$ cat src/rtl/phase_timer_scheduler_pkg.sv
// Shared codes for the phase timer scheduler: timing tables, light codes,
// scheduler states and the table arbitration rule.
package phase_timer_scheduler_pkg;

  localparam int CLK_HZ_DEFAULT = 10000;

  typedef enum logic [1:0] {
    TBL_A = 2'b00,
    TBL_B = 2'b01,
    TBL_C = 2'b10,
    TBL_D = 2'b11
  } table_t;

  typedef enum logic [1:0] {
    LIGHT_RED    = 2'b00,
    LIGHT_YELLOW = 2'b01,
    LIGHT_GREEN  = 2'b10,
    LIGHT_OFF    = 2'b11
  } light_t;

  typedef enum logic [1:0] {
    ST_OFF     = 2'b00,
    ST_DONE    = 2'b01,
    ST_CAPTURE = 2'b10,
    ST_RUN     = 2'b11
  } sched_state_t;

  // Exactly one active sensor selects its table; none or several fall back to A.
  function automatic table_t table_select(input logic snn, input logic sns, input logic sth);
    table_t sel;
    sel = TBL_A;
    if (sth && !snn && !sns) sel = TBL_B;
    else if (snn && !sns && !sth) sel = TBL_C;
    else if (sns && !snn && !sth) sel = TBL_D;
    return sel;
  endfunction

endpackage

$ cat src/rtl/phase_timer_scheduler_sensor_debounce.sv
// Two-flop synchronizer followed by a stability-counter debouncer for one
// raw asynchronous vehicle sensor.
module sensor_debounce
  import phase_timer_scheduler_pkg::*;
#(
  parameter int DEBOUNCE_CYC = 500
) (
  input  logic clk,
  input  logic reset,
  input  logic raw,
  output logic level
);

  localparam int CW = (DEBOUNCE_CYC > 1) ? $clog2(DEBOUNCE_CYC) : 1;
  localparam logic [CW-1:0] CNT_MAX = CW'(DEBOUNCE_CYC - 1);

  logic            meta;
  logic            sync;
  logic            sync_prev;
  logic [CW-1:0]   stable_cnt;

  // sync_prev holds the level the counter is currently timing.
  always_ff @(posedge clk) begin
    if (reset) begin
      meta       <= 1'b0;
      sync       <= 1'b0;
      sync_prev  <= 1'b0;
      stable_cnt <= '0;
      level      <= 1'b0;
    end else begin
      meta      <= raw;
      sync      <= meta;
      sync_prev <= sync;
      if (sync != sync_prev) stable_cnt <= '0;
      else if (stable_cnt != CNT_MAX) stable_cnt <= stable_cnt + CW'(1);
      if (stable_cnt == CNT_MAX) level <= sync_prev;
    end
  end

endmodule

$ cat src/rtl/phase_timer_scheduler.sv
// Phase timer for the light sequencer: counts whole seconds of each phase,
// pulses finished between phases and picks the timing table from the sensors.
module phase_timer_scheduler
  import phase_timer_scheduler_pkg::*;
#(
  parameter int CLK_HZ       = CLK_HZ_DEFAULT,
  parameter int DEBOUNCE_CYC = 500
) (
  input  logic        clk,
  input  logic        reset,
  input  logic        enable_general,
  input  logic        snn,
  input  logic        sns,
  input  logic        sth,
  input  logic [15:0] seconds_to_count,
  output logic        finished,
  output logic [1:0]  tabla,
  output logic [15:0] remaining,
  output logic        second_tick
);

  localparam int PW = (CLK_HZ > 1) ? $clog2(CLK_HZ) : 1;
  localparam logic [PW-1:0] PRESC_MAX = PW'(CLK_HZ - 1);

  sched_state_t  state_q;
  sched_state_t  state_d;
  logic [PW-1:0] presc;
  table_t        tabla_q;
  logic          deb_snn;
  logic          deb_sns;
  logic          deb_sth;

  sensor_debounce #(.DEBOUNCE_CYC(DEBOUNCE_CYC)) u_deb_snn (
    .clk(clk), .reset(reset), .raw(snn), .level(deb_snn)
  );
  sensor_debounce #(.DEBOUNCE_CYC(DEBOUNCE_CYC)) u_deb_sns (
    .clk(clk), .reset(reset), .raw(sns), .level(deb_sns)
  );
  sensor_debounce #(.DEBOUNCE_CYC(DEBOUNCE_CYC)) u_deb_sth (
    .clk(clk), .reset(reset), .raw(sth), .level(deb_sth)
  );

  assign finished    = (state_q == ST_DONE);
  assign second_tick = enable_general && (state_q == ST_RUN) && (presc == PRESC_MAX);
  assign tabla       = tabla_q;

  always_ff @(posedge clk) begin
    if (reset) state_q <= ST_DONE;
    else       state_q <= state_d;
  end

  always_comb begin
    state_d = state_q;
    unique case (state_q)
      ST_OFF:     state_d = ST_DONE;
      ST_DONE:    state_d = ST_CAPTURE;
      ST_CAPTURE: state_d = (seconds_to_count != 16'd0) ? ST_RUN : ST_DONE;
      ST_RUN:     if (second_tick && remaining <= 16'd1) state_d = ST_DONE;
      default:    state_d = ST_OFF;
    endcase
    if (!enable_general) state_d = ST_OFF;
  end

  // The sequencer updates seconds_to_count on the finished edge, so it is
  // sampled in CAPTURE, never earlier.
  always_ff @(posedge clk) begin
    if (reset) begin
      remaining <= 16'd0;
      presc     <= '0;
      tabla_q   <= TBL_A;
    end else if (!enable_general) begin
      remaining <= 16'd0;
      presc     <= '0;
    end else begin
      unique case (state_q)
        ST_DONE: tabla_q <= table_select(deb_snn, deb_sns, deb_sth);
        ST_CAPTURE: begin
          remaining <= seconds_to_count;
          presc     <= '0;
        end
        ST_RUN: begin
          presc <= second_tick ? '0 : presc + PW'(1);
          if (second_tick) remaining <= (remaining > 16'd1) ? remaining - 16'd1 : 16'd0;
        end
        default: ;
      endcase
    end
  end

endmodule

$ cat config.mk
export PLATFORM = ihp-sg13g2
export DESIGN_NAME = phase_timer_scheduler
export DESIGN_NICKNAME = d
export VERILOG_FILES = /design/src/rtl/phase_timer_scheduler_pkg.sv /design/src/rtl/phase_timer_scheduler_sensor_debounce.sv /design/src/rtl/phase_timer_scheduler.sv
export SDC_FILE = /design/constraint.sdc
export NUM_CORES = 1
export LEC_CHECK = 0
export ABC_CLOCK_PERIOD_IN_PS = 1600
export BUFFER_PORTS_ARGS = -buffer_cell sg13g2_buf_2
export CAP_MARGIN = 30
export CORE_MARGIN = 22
export CORE_UTILIZATION = 30
export CTS_BUF_LIST = sg13g2_buf_8
export CTS_CLUSTER_DIAMETER = 30
export DETAILED_ROUTE_END_ITERATION = 12
export SYNTH_ARGS = -nofsm -noshare
export SYNTH_HDL_FRONTEND = slang
export SYNTH_SLANG_ARGS = --single-unit
export TNS_END_PERCENT = 5
$ cat constraint.sdc
create_clock -name clk -period 1.6 [get_ports clk]
set_clock_uncertainty 0.15 [all_clocks]
set_input_delay 0.08 -clock clk [delete_from_list [all_inputs] [get_ports clk]]
set_output_delay 0.08 -clock clk [all_outputs]
set_load 0.01 [all_outputs]
==> results_dict.tcl, run 1 <==
set metrics [dict create \
    cap_violations 0 \
    fp.dieW_um 198.1 \
    fin_crit_sh_pct 93.57 \
    dp_slack_ns 0.05908 \
    critPathLaunchType "flip-flop" \
    switching_share_pct 15.99 \
    nNetsFinal 624 \
    setup_viol 0 \
    via_per_inst 5.491 \
    cts_buffers 17 \
    yosys_warnings 1 \
    endpoint "remaining[3]$_SDFFE_PP0P_" \
    grt_max_degree 17 \
    path_clk_slew_ns 0.03 \
    cts.htree.levels 4 \
    tightest_slew_ns 0.4002 \
    wl_metal4_um 336 \
    p_int_uw 3389 \
    worst_slack_ns 0.1030 \
    max_slew_margin_pct 84.04 \
    syn_to_final_growth_pct 22.17 \
    seq_power_share_pct 62.6 \
    start_util_pct 30.69 \
    cellPowerDensity_mw_per_mm2 463.4 \
    wl_metal3_mm 5.216 \
    drc 0 \
    grt_pass1_wl_mm 20.46 \
    violations "fanout limit" \
    wl_per_cell_um 20.65 \
    r2r_cells 7 \
    routed.top_layer "Metal4" \
    postSynthAreaPerCell_um2 15.98 \
    ant_nets 0 \
    core_mm2 0.02322 \
    portBuffers 41 \
    crit_type "reg2reg" \
    cts_tree "built" \
    post-route-util_pct 37.49 \
    cp-end-kind "flip-flop" \
    whs_ns 0.01922 \
    clockPowerShare_pct 31.7 \
    synth_seq_area_share_pct 50.18 \
    fillers 1476 \
    synthCells 446 \
    p_sw_uw 645.1 \
    die_area_mm2 0.03926 \
    synth_area_mm2 0.007127 \
    ys_ff_latch 73 \
    max_freq_mhz 668.0 \
    drv_fanout 1 \
    cts_sinks 73 \
    min_period_ns 1.497 \
    hold_violations 0 \
    worstReg2RegStart "remaining[5]$_SDFFE_PP0P_" \
    drtIter0Drc 220 \
    cts_setup_buffers 0 \
    taps 0 \
    final-seq-area_mm2 0.003576 \
    num_vias 3333 \
    cp_slowest_cell "or4_1" \
    worstPathCellList "or4_1 > nor4_2 > a21oi_2 > buf_1 > o21ai_1 > a21oi_1 > a21o_1" \
    rsz0062_at_grt "yes" \
    io_pins 42 \
    r2r-end "remaining[3]$_SDFFE_PP0P_" \
    track_usage_pct 4.492 \
    insertedDiodeCount 0 \
    clockBufferDepth 2 \
    min_path_cells 3 \
    drtPass1Iterations 4 \
    critPathMaxFanout 8 \
    status "finished, violations left" \
    peakVddDrop_mv 6.170 \
    drt-total-wl_mm 12.53 \
    cp.arrival_ns 1.45 \
    combPwrFrac_pct 5.7 \
    yosysUniqueCellTypes 31 \
    grt_antenna_before_repair 0 \
    slew_violations 0 \
    hold_path_class "in2reg" \
    critPathLaunch "remaining[5]$_SDFFE_PP0P_" \
    clk_latency_ns 0.23 \
    overflow 0 \
    multi_input_area_mm2 0.003190 \
    cp.required_ns 1.56 \
    regToRegSetupSlack_ns 0.10 \
    p_leak_uw 0.9457 \
    rows 40 \
    fp.dieH_um 198.1 \
    wl_metal2_mm 6.981 \
    layout-drive-gt1-share_pct 11.37 \
    first_global_vias 3400 \
    gp_congestion 0.4964 \
    hpwl_mm 9.707 \
    max_stage_delay_ns 0.31 \
    clockRootBuffer "buf_8" \
]
==> power groups by stage <==
stage	sequential, uW	clock (uW)	combinational, uW
after floorplan	2540	0	143
after global placement	2550	0	198
after detailed placement	2550	0	200
after CTS	2530	1320	225
after global routing	2530	1390	257
final	2530	1280	229
==> Yosys cell counts <==
library cell  instances  area, um2
xor2_1               13      188.7
and3_1                2      25.40
nor2_1               53      384.7
nand2_1              45      326.6
mux2_1                1      18.14
nor3_2                2      32.66
buf_8                 3      70.76
and2_1               11      99.79
buf_2                 4      36.29
nor4_1               14      152.4
or2_1                 5      45.36
a21oi_2               1      14.52
nand2b_1             12      108.9
inv_1                12      65.32
inv_2                 1      7.258
buf_4                 6      87.09
and4_1                2      29.03
a21oi_1              35      317.5
nor3_1               23      208.7
a21o_1               13      165.1
buf_1                16      116.1
or3_1                 3      38.10
o21ai_1              32      290.3
or4_1                 6      87.09
nand4_1               9      97.98
a22oi_1               7      75.94
dfrbpq_1             73       3576
nand3_1              11      99.79
tiehi                 1      7.258
xnor2_1              15      217.7
nor2b_1              15      136.1
==> worst max-delay path: cells and delay by family (launching register included) <==
family / cells / cell delay [ns]
flip-flops: 1 / 0.22
buffers and inverters: 1 / 0.16
AO/OA/AOI/OAI: 4 / 0.35
AND/OR/NAND/NOR: 2 / 0.49
==> cell families after synthesis <==
group / count (synthesis) / share of synthesized area [%]
compound gates: 88 / 12.11
xor+xnor: 28 / 5.703
buf+inv: 42 / 5.372
flops: 73 / 50.18
mux: 1 / 0.2546
other cells: 1 / 0.1018
simple gates: 213 / 26.27
==> worst min-delay path by stage <==
stage	startpoint	endpoint	slack, ns
floorplan	snn	u_deb_snn.meta$_SDFF_PP0_	0.02
global placement	snn	u_deb_snn.meta$_SDFF_PP0_	0.08
detailed placement	sns	u_deb_sns.meta$_SDFF_PP0_	0.08
CTS	seconds_to_count[2]	remaining[2]$_SDFFE_PP0P_	0.002
global route	seconds_to_count[2]	remaining[2]$_SDFFE_PP0P_	0.003
finish	seconds_to_count[2]	remaining[2]$_SDFFE_PP0P_	0.02
==> cell type report <==
cell class              count  area share (%)
clock buffers              17           4.605
clock inverters             7          0.4376
inverters                  13          0.8335
multi-input cells         330           36.63
flip-flops and latches     73           41.07
tie cells                  73           6.085
repair buffers             94           10.34
==> stage by stage <==
stage / area [um2] / instances / total power, uW / TNS [ns]
6_report: 8707 / 607 / 4035 / 0
5_1_grt: 8707 / 607 / 4176 / -0.00007716
4_1_cts: 8675 / 607 / 4071 / 0
3_5_place_dp: 7991 / 568 / 2749 / 0
3_3_place_gp: 7991 / 568 / 2745 / 0
2_1_floorplan: 7650 / 518 / 2687 / 0
==> registers in the layout (all words and copies together) (netlist names) <==
| register | cells |
|---|---|
| remaining | 16 |
| presc | 14 |
| u_deb_snn.stable_cnt | 9 |
| u_deb_sns.stable_cnt | 9 |
| u_deb_sth.stable_cnt | 9 |
| state_q | 2 |
| tabla | 2 |
| u_deb_snn.level | 1 |
| u_deb_snn.meta | 1 |
| u_deb_snn.sync | 1 |
| u_deb_snn.sync_prev | 1 |
| u_deb_sns.level | 1 |
| u_deb_sns.meta | 1 |
| u_deb_sns.sync | 1 |
| u_deb_sns.sync_prev | 1 |
| u_deb_sth.level | 1 |
| u_deb_sth.meta | 1 |
| u_deb_sth.sync | 1 |
| u_deb_sth.sync_prev | 1 |
==> repair_timing <==
item	in CTS	in global routing
gates resized for setup	0	5
endpoints found under the setup margin	0	13
hold endpoints to repair	16	0
hold buffers	15	0
==> layer usage <==
layer | up-vias | GRT usage (%)
Metal4 | 0 | 0
Metal5 | - | 0
Metal1 | 1825 | -
Metal2 | 1441 | 11.38
Metal3 | 67 | 7.071
==> placed cells by master, fill, tap and decap left out, drive strengths merged, types with 20 or more instances in the layout <==
master	instances
buf	96
dfrbpq	73
tiehi	73
nor2	53
nand2	45
a21oi	36
o21ai	32
nor3	25
inv	20
(Power assumes the default switching activity.)
==> run 2, diff against run 1 <==
--- a/config.mk
+++ b/config.mk
@@ -6,7 +6,7 @@
 export NUM_CORES = 1
 export LEC_CHECK = 0
 export ABC_CLOCK_PERIOD_IN_PS = 1600
-export BUFFER_PORTS_ARGS = -buffer_cell sg13g2_buf_2
+export BUFFER_PORTS_ARGS = -buffer_cell sg13g2_buf_4
 export CAP_MARGIN = 30
 export CORE_MARGIN = 22
 export CORE_UTILIZATION = 30
==> run 2 against run 1 <==
  * The flow still finishes with violations (fanout limit)
  * First-iteration DRC count is 1.8% higher
  * Critical path depth is 1 lower
  * Sequential cell count did not move
  * Cell area up 2.9%
  * Critical endpoint is now remaining[10]$_SDFFE_PP0P_
  * Largest power group unchanged
  * Highest routed layer unchanged
==> results_dict.tcl, run 2 (synthesis gave the netlist of run 1 again) <==
set metrics [dict create \
    slew_violations 0 \
    cap_violations 0 \
    place_inst 569 \
    max_freq_mhz 665.5 \
    hold_path_class "in2reg" \
    violations "fanout limit" \
    insertedDiodeCount 0 \
    ant_nets 0 \
    path_clk_slew_ns 0.03 \
    grt_antenna_before_repair 0 \
    regMostFlops "remaining" \
    crit_type "reg2reg" \
    grt_pass1_wl_mm 21.03 \
    p_sw_uw 642.9 \
    instances_no_fill 610 \
    io_pins 42 \
    reg_top3 "remaining: 16 flops, presc: 14 flops" \
    cts_tree "built" \
    clockBufferDepth 2 \
    drv_fanout 1 \
    fin_crit_sh_pct 93.92 \
    wl_per_cell_um 20.80 \
    status "finished, violations left" \
    clockPowerShare_pct 31.6 \
    overflow 0 \
    rows 40 \
    fin_area_mm2 0.008961 \
    die_area_mm2 0.03926 \
    p_int_uw 3405 \
    worstReg2RegStart "remaining[5]$_SDFFE_PP0P_" \
    tightest_slew_ns 0.4161 \
    rsz0062_at_grt "yes" \
    clockRootBuffer "buf_8" \
    nNetsFinal 627 \
    first_global_vias 3481 \
    place_area_mm2 0.008221 \
    drtIter0Drc 224 \
    clk_latency_ns 0.23 \
    critPathLaunch "remaining[5]$_SDFFE_PP0P_" \
    hp-start "seconds_to_count[11]" \
    dp_slack_ns 0.03818 \
    syn_to_final_growth_pct 25.74 \
    hold_violations 0 \
    max_stage_delay_ns 0.31 \
    via_per_inst 5.539 \
    largest_register_ffs 16 \
    setup_viol 0 \
    regToRegSetupSlack_ns 0.1 \
    cp_common_cell "o21ai_1" \
    cp.required_ns 1.55 \
    grt_max_degree 17 \
    seq_power_share_pct 62.4 \
    track_usage_pct 4.614 \
    cp-end-kind "flip-flop" \
    num_vias 3379 \
    drc 0 \
    cts.htree.levels 4 \
    final_cell_mix "dfrbpq_1 (73), tiehi (73), nor2_1 (53)" \
    taps 0 \
    start_util_pct 30.69 \
    min_path_cells 4 \
    fp.dieW_um 198.1 \
    hpwl_mm 9.900 \
    combPwrFrac_pct 6.0 \
    min_period_ns 1.503 \
    critPathLaunchType "flip-flop" \
    p_leak_uw 0.9337 \
    peakVddDrop_mv 13.55 \
    hold_end "remaining[11]$_SDFFE_PP0P_" \
    fp.dieH_um 198.1 \
    max_slew_margin_pct 83.40 \
    gp_congestion 0.4962 \
    critPathMaxFanout 5 \
    r2r-end "remaining[10]$_SDFFE_PP0P_" \
    layout-drive-gt1-share_pct 10.98 \
    cp_slowest_cell "or4_1" \
    switching_share_pct 15.88 \
    worstPathCellList "or4_1 > nor3_1 > nand2b_1 > nor4_1 > o21ai_1 > o21ai_1" \
    whs_ns 0.01603 \
    cts_buffers 17 \
    core_mm2 0.02322 \
    cellPowerDensity_mw_per_mm2 451.8 \
    worst_slack_ns 0.09733 \
    drt-total-wl_mm 12.69 \
    portBuffers 41 \
    drtPass1Iterations 4 \
    cp.arrival_ns 1.45 \
    cts_sinks 73 \
    r2r_cells 6 \
]
run 2: per-stage QoR:
step                util (%)  power (uW)   TNS, ns
floorplan                  -        2687         0
global placement       35.40        2761         0
detailed placement     35.40        2763         0
CTS                    38.48        4093         0
global route           38.59        4199  -0.01579
finish                 38.59        4049         0
run 2: critical path, delay by kind of cell, from the launching register on:
kind               cells  cell delay [ns]
DFF                    1             0.21
AOI/OAI and AO/OA      2             0.18
and+or+nand+nor        4             0.83
run 2: final cells by class:
class / instances / area, um2
clock buffers: 17 / 401.0
clock inverters: 7 / 38.10
fillers: 1470 / 14260
multi-input cells: 330 / 3177
flip-flops and latches: 73 / 3576
inverters: 13 / 72.58
repair buffers: 97 / 1167
tie cells: 73 / 529.8
run 2: routing by layer:
| metal | part of all wire, % | global-route usage, % | routed length (um) |
|---|---|---|---|
| Metal2 | 56 | 11.62 | 7048 |
| Metal3 | 42 | 7.318 | 5355 |
| Metal4 | 2.3 | 0 | 286 |
| Metal5 | 0 | 0 | 0 |
run 2: power by group through the flow:
stage	clock [uW]	sequential [uW]	combinational (uW)
2_1_floorplan	0	2540	143
3_3_place_gp	0	2550	214
3_5_place_dp	0	2550	214
4_1_cts	1330	2530	242
5_1_grt	1400	2530	273
6_report	1280	2530	244
run 2: worst max-delay path by stage:
stage / cells after the start / slack, ns / end
global placement: 7 / 0.09 / remaining[8]$_SDFFE_PP0P_
CTS: 7 / 0.03 / remaining[3]$_SDFFE_PP0P_
global route: 7 / -0.009 / remaining[11]$_SDFFE_PP0P_
finish: 6 / 0.1 / remaining[10]$_SDFFE_PP0P_
detailed placement: 7 / 0.04 / remaining[3]$_SDFFE_PP0P_
floorplan: 10 / 0.15 / remaining[3]$_SDFFE_PP0P_
run 2: timing repair:
item	4_1_cts	5_1_grt
endpoints found under the hold margin	18	0
hold buffers	17	0
setup endpoints to repair	0	14
gates resized for setup	0	4
setup buffers	0	0
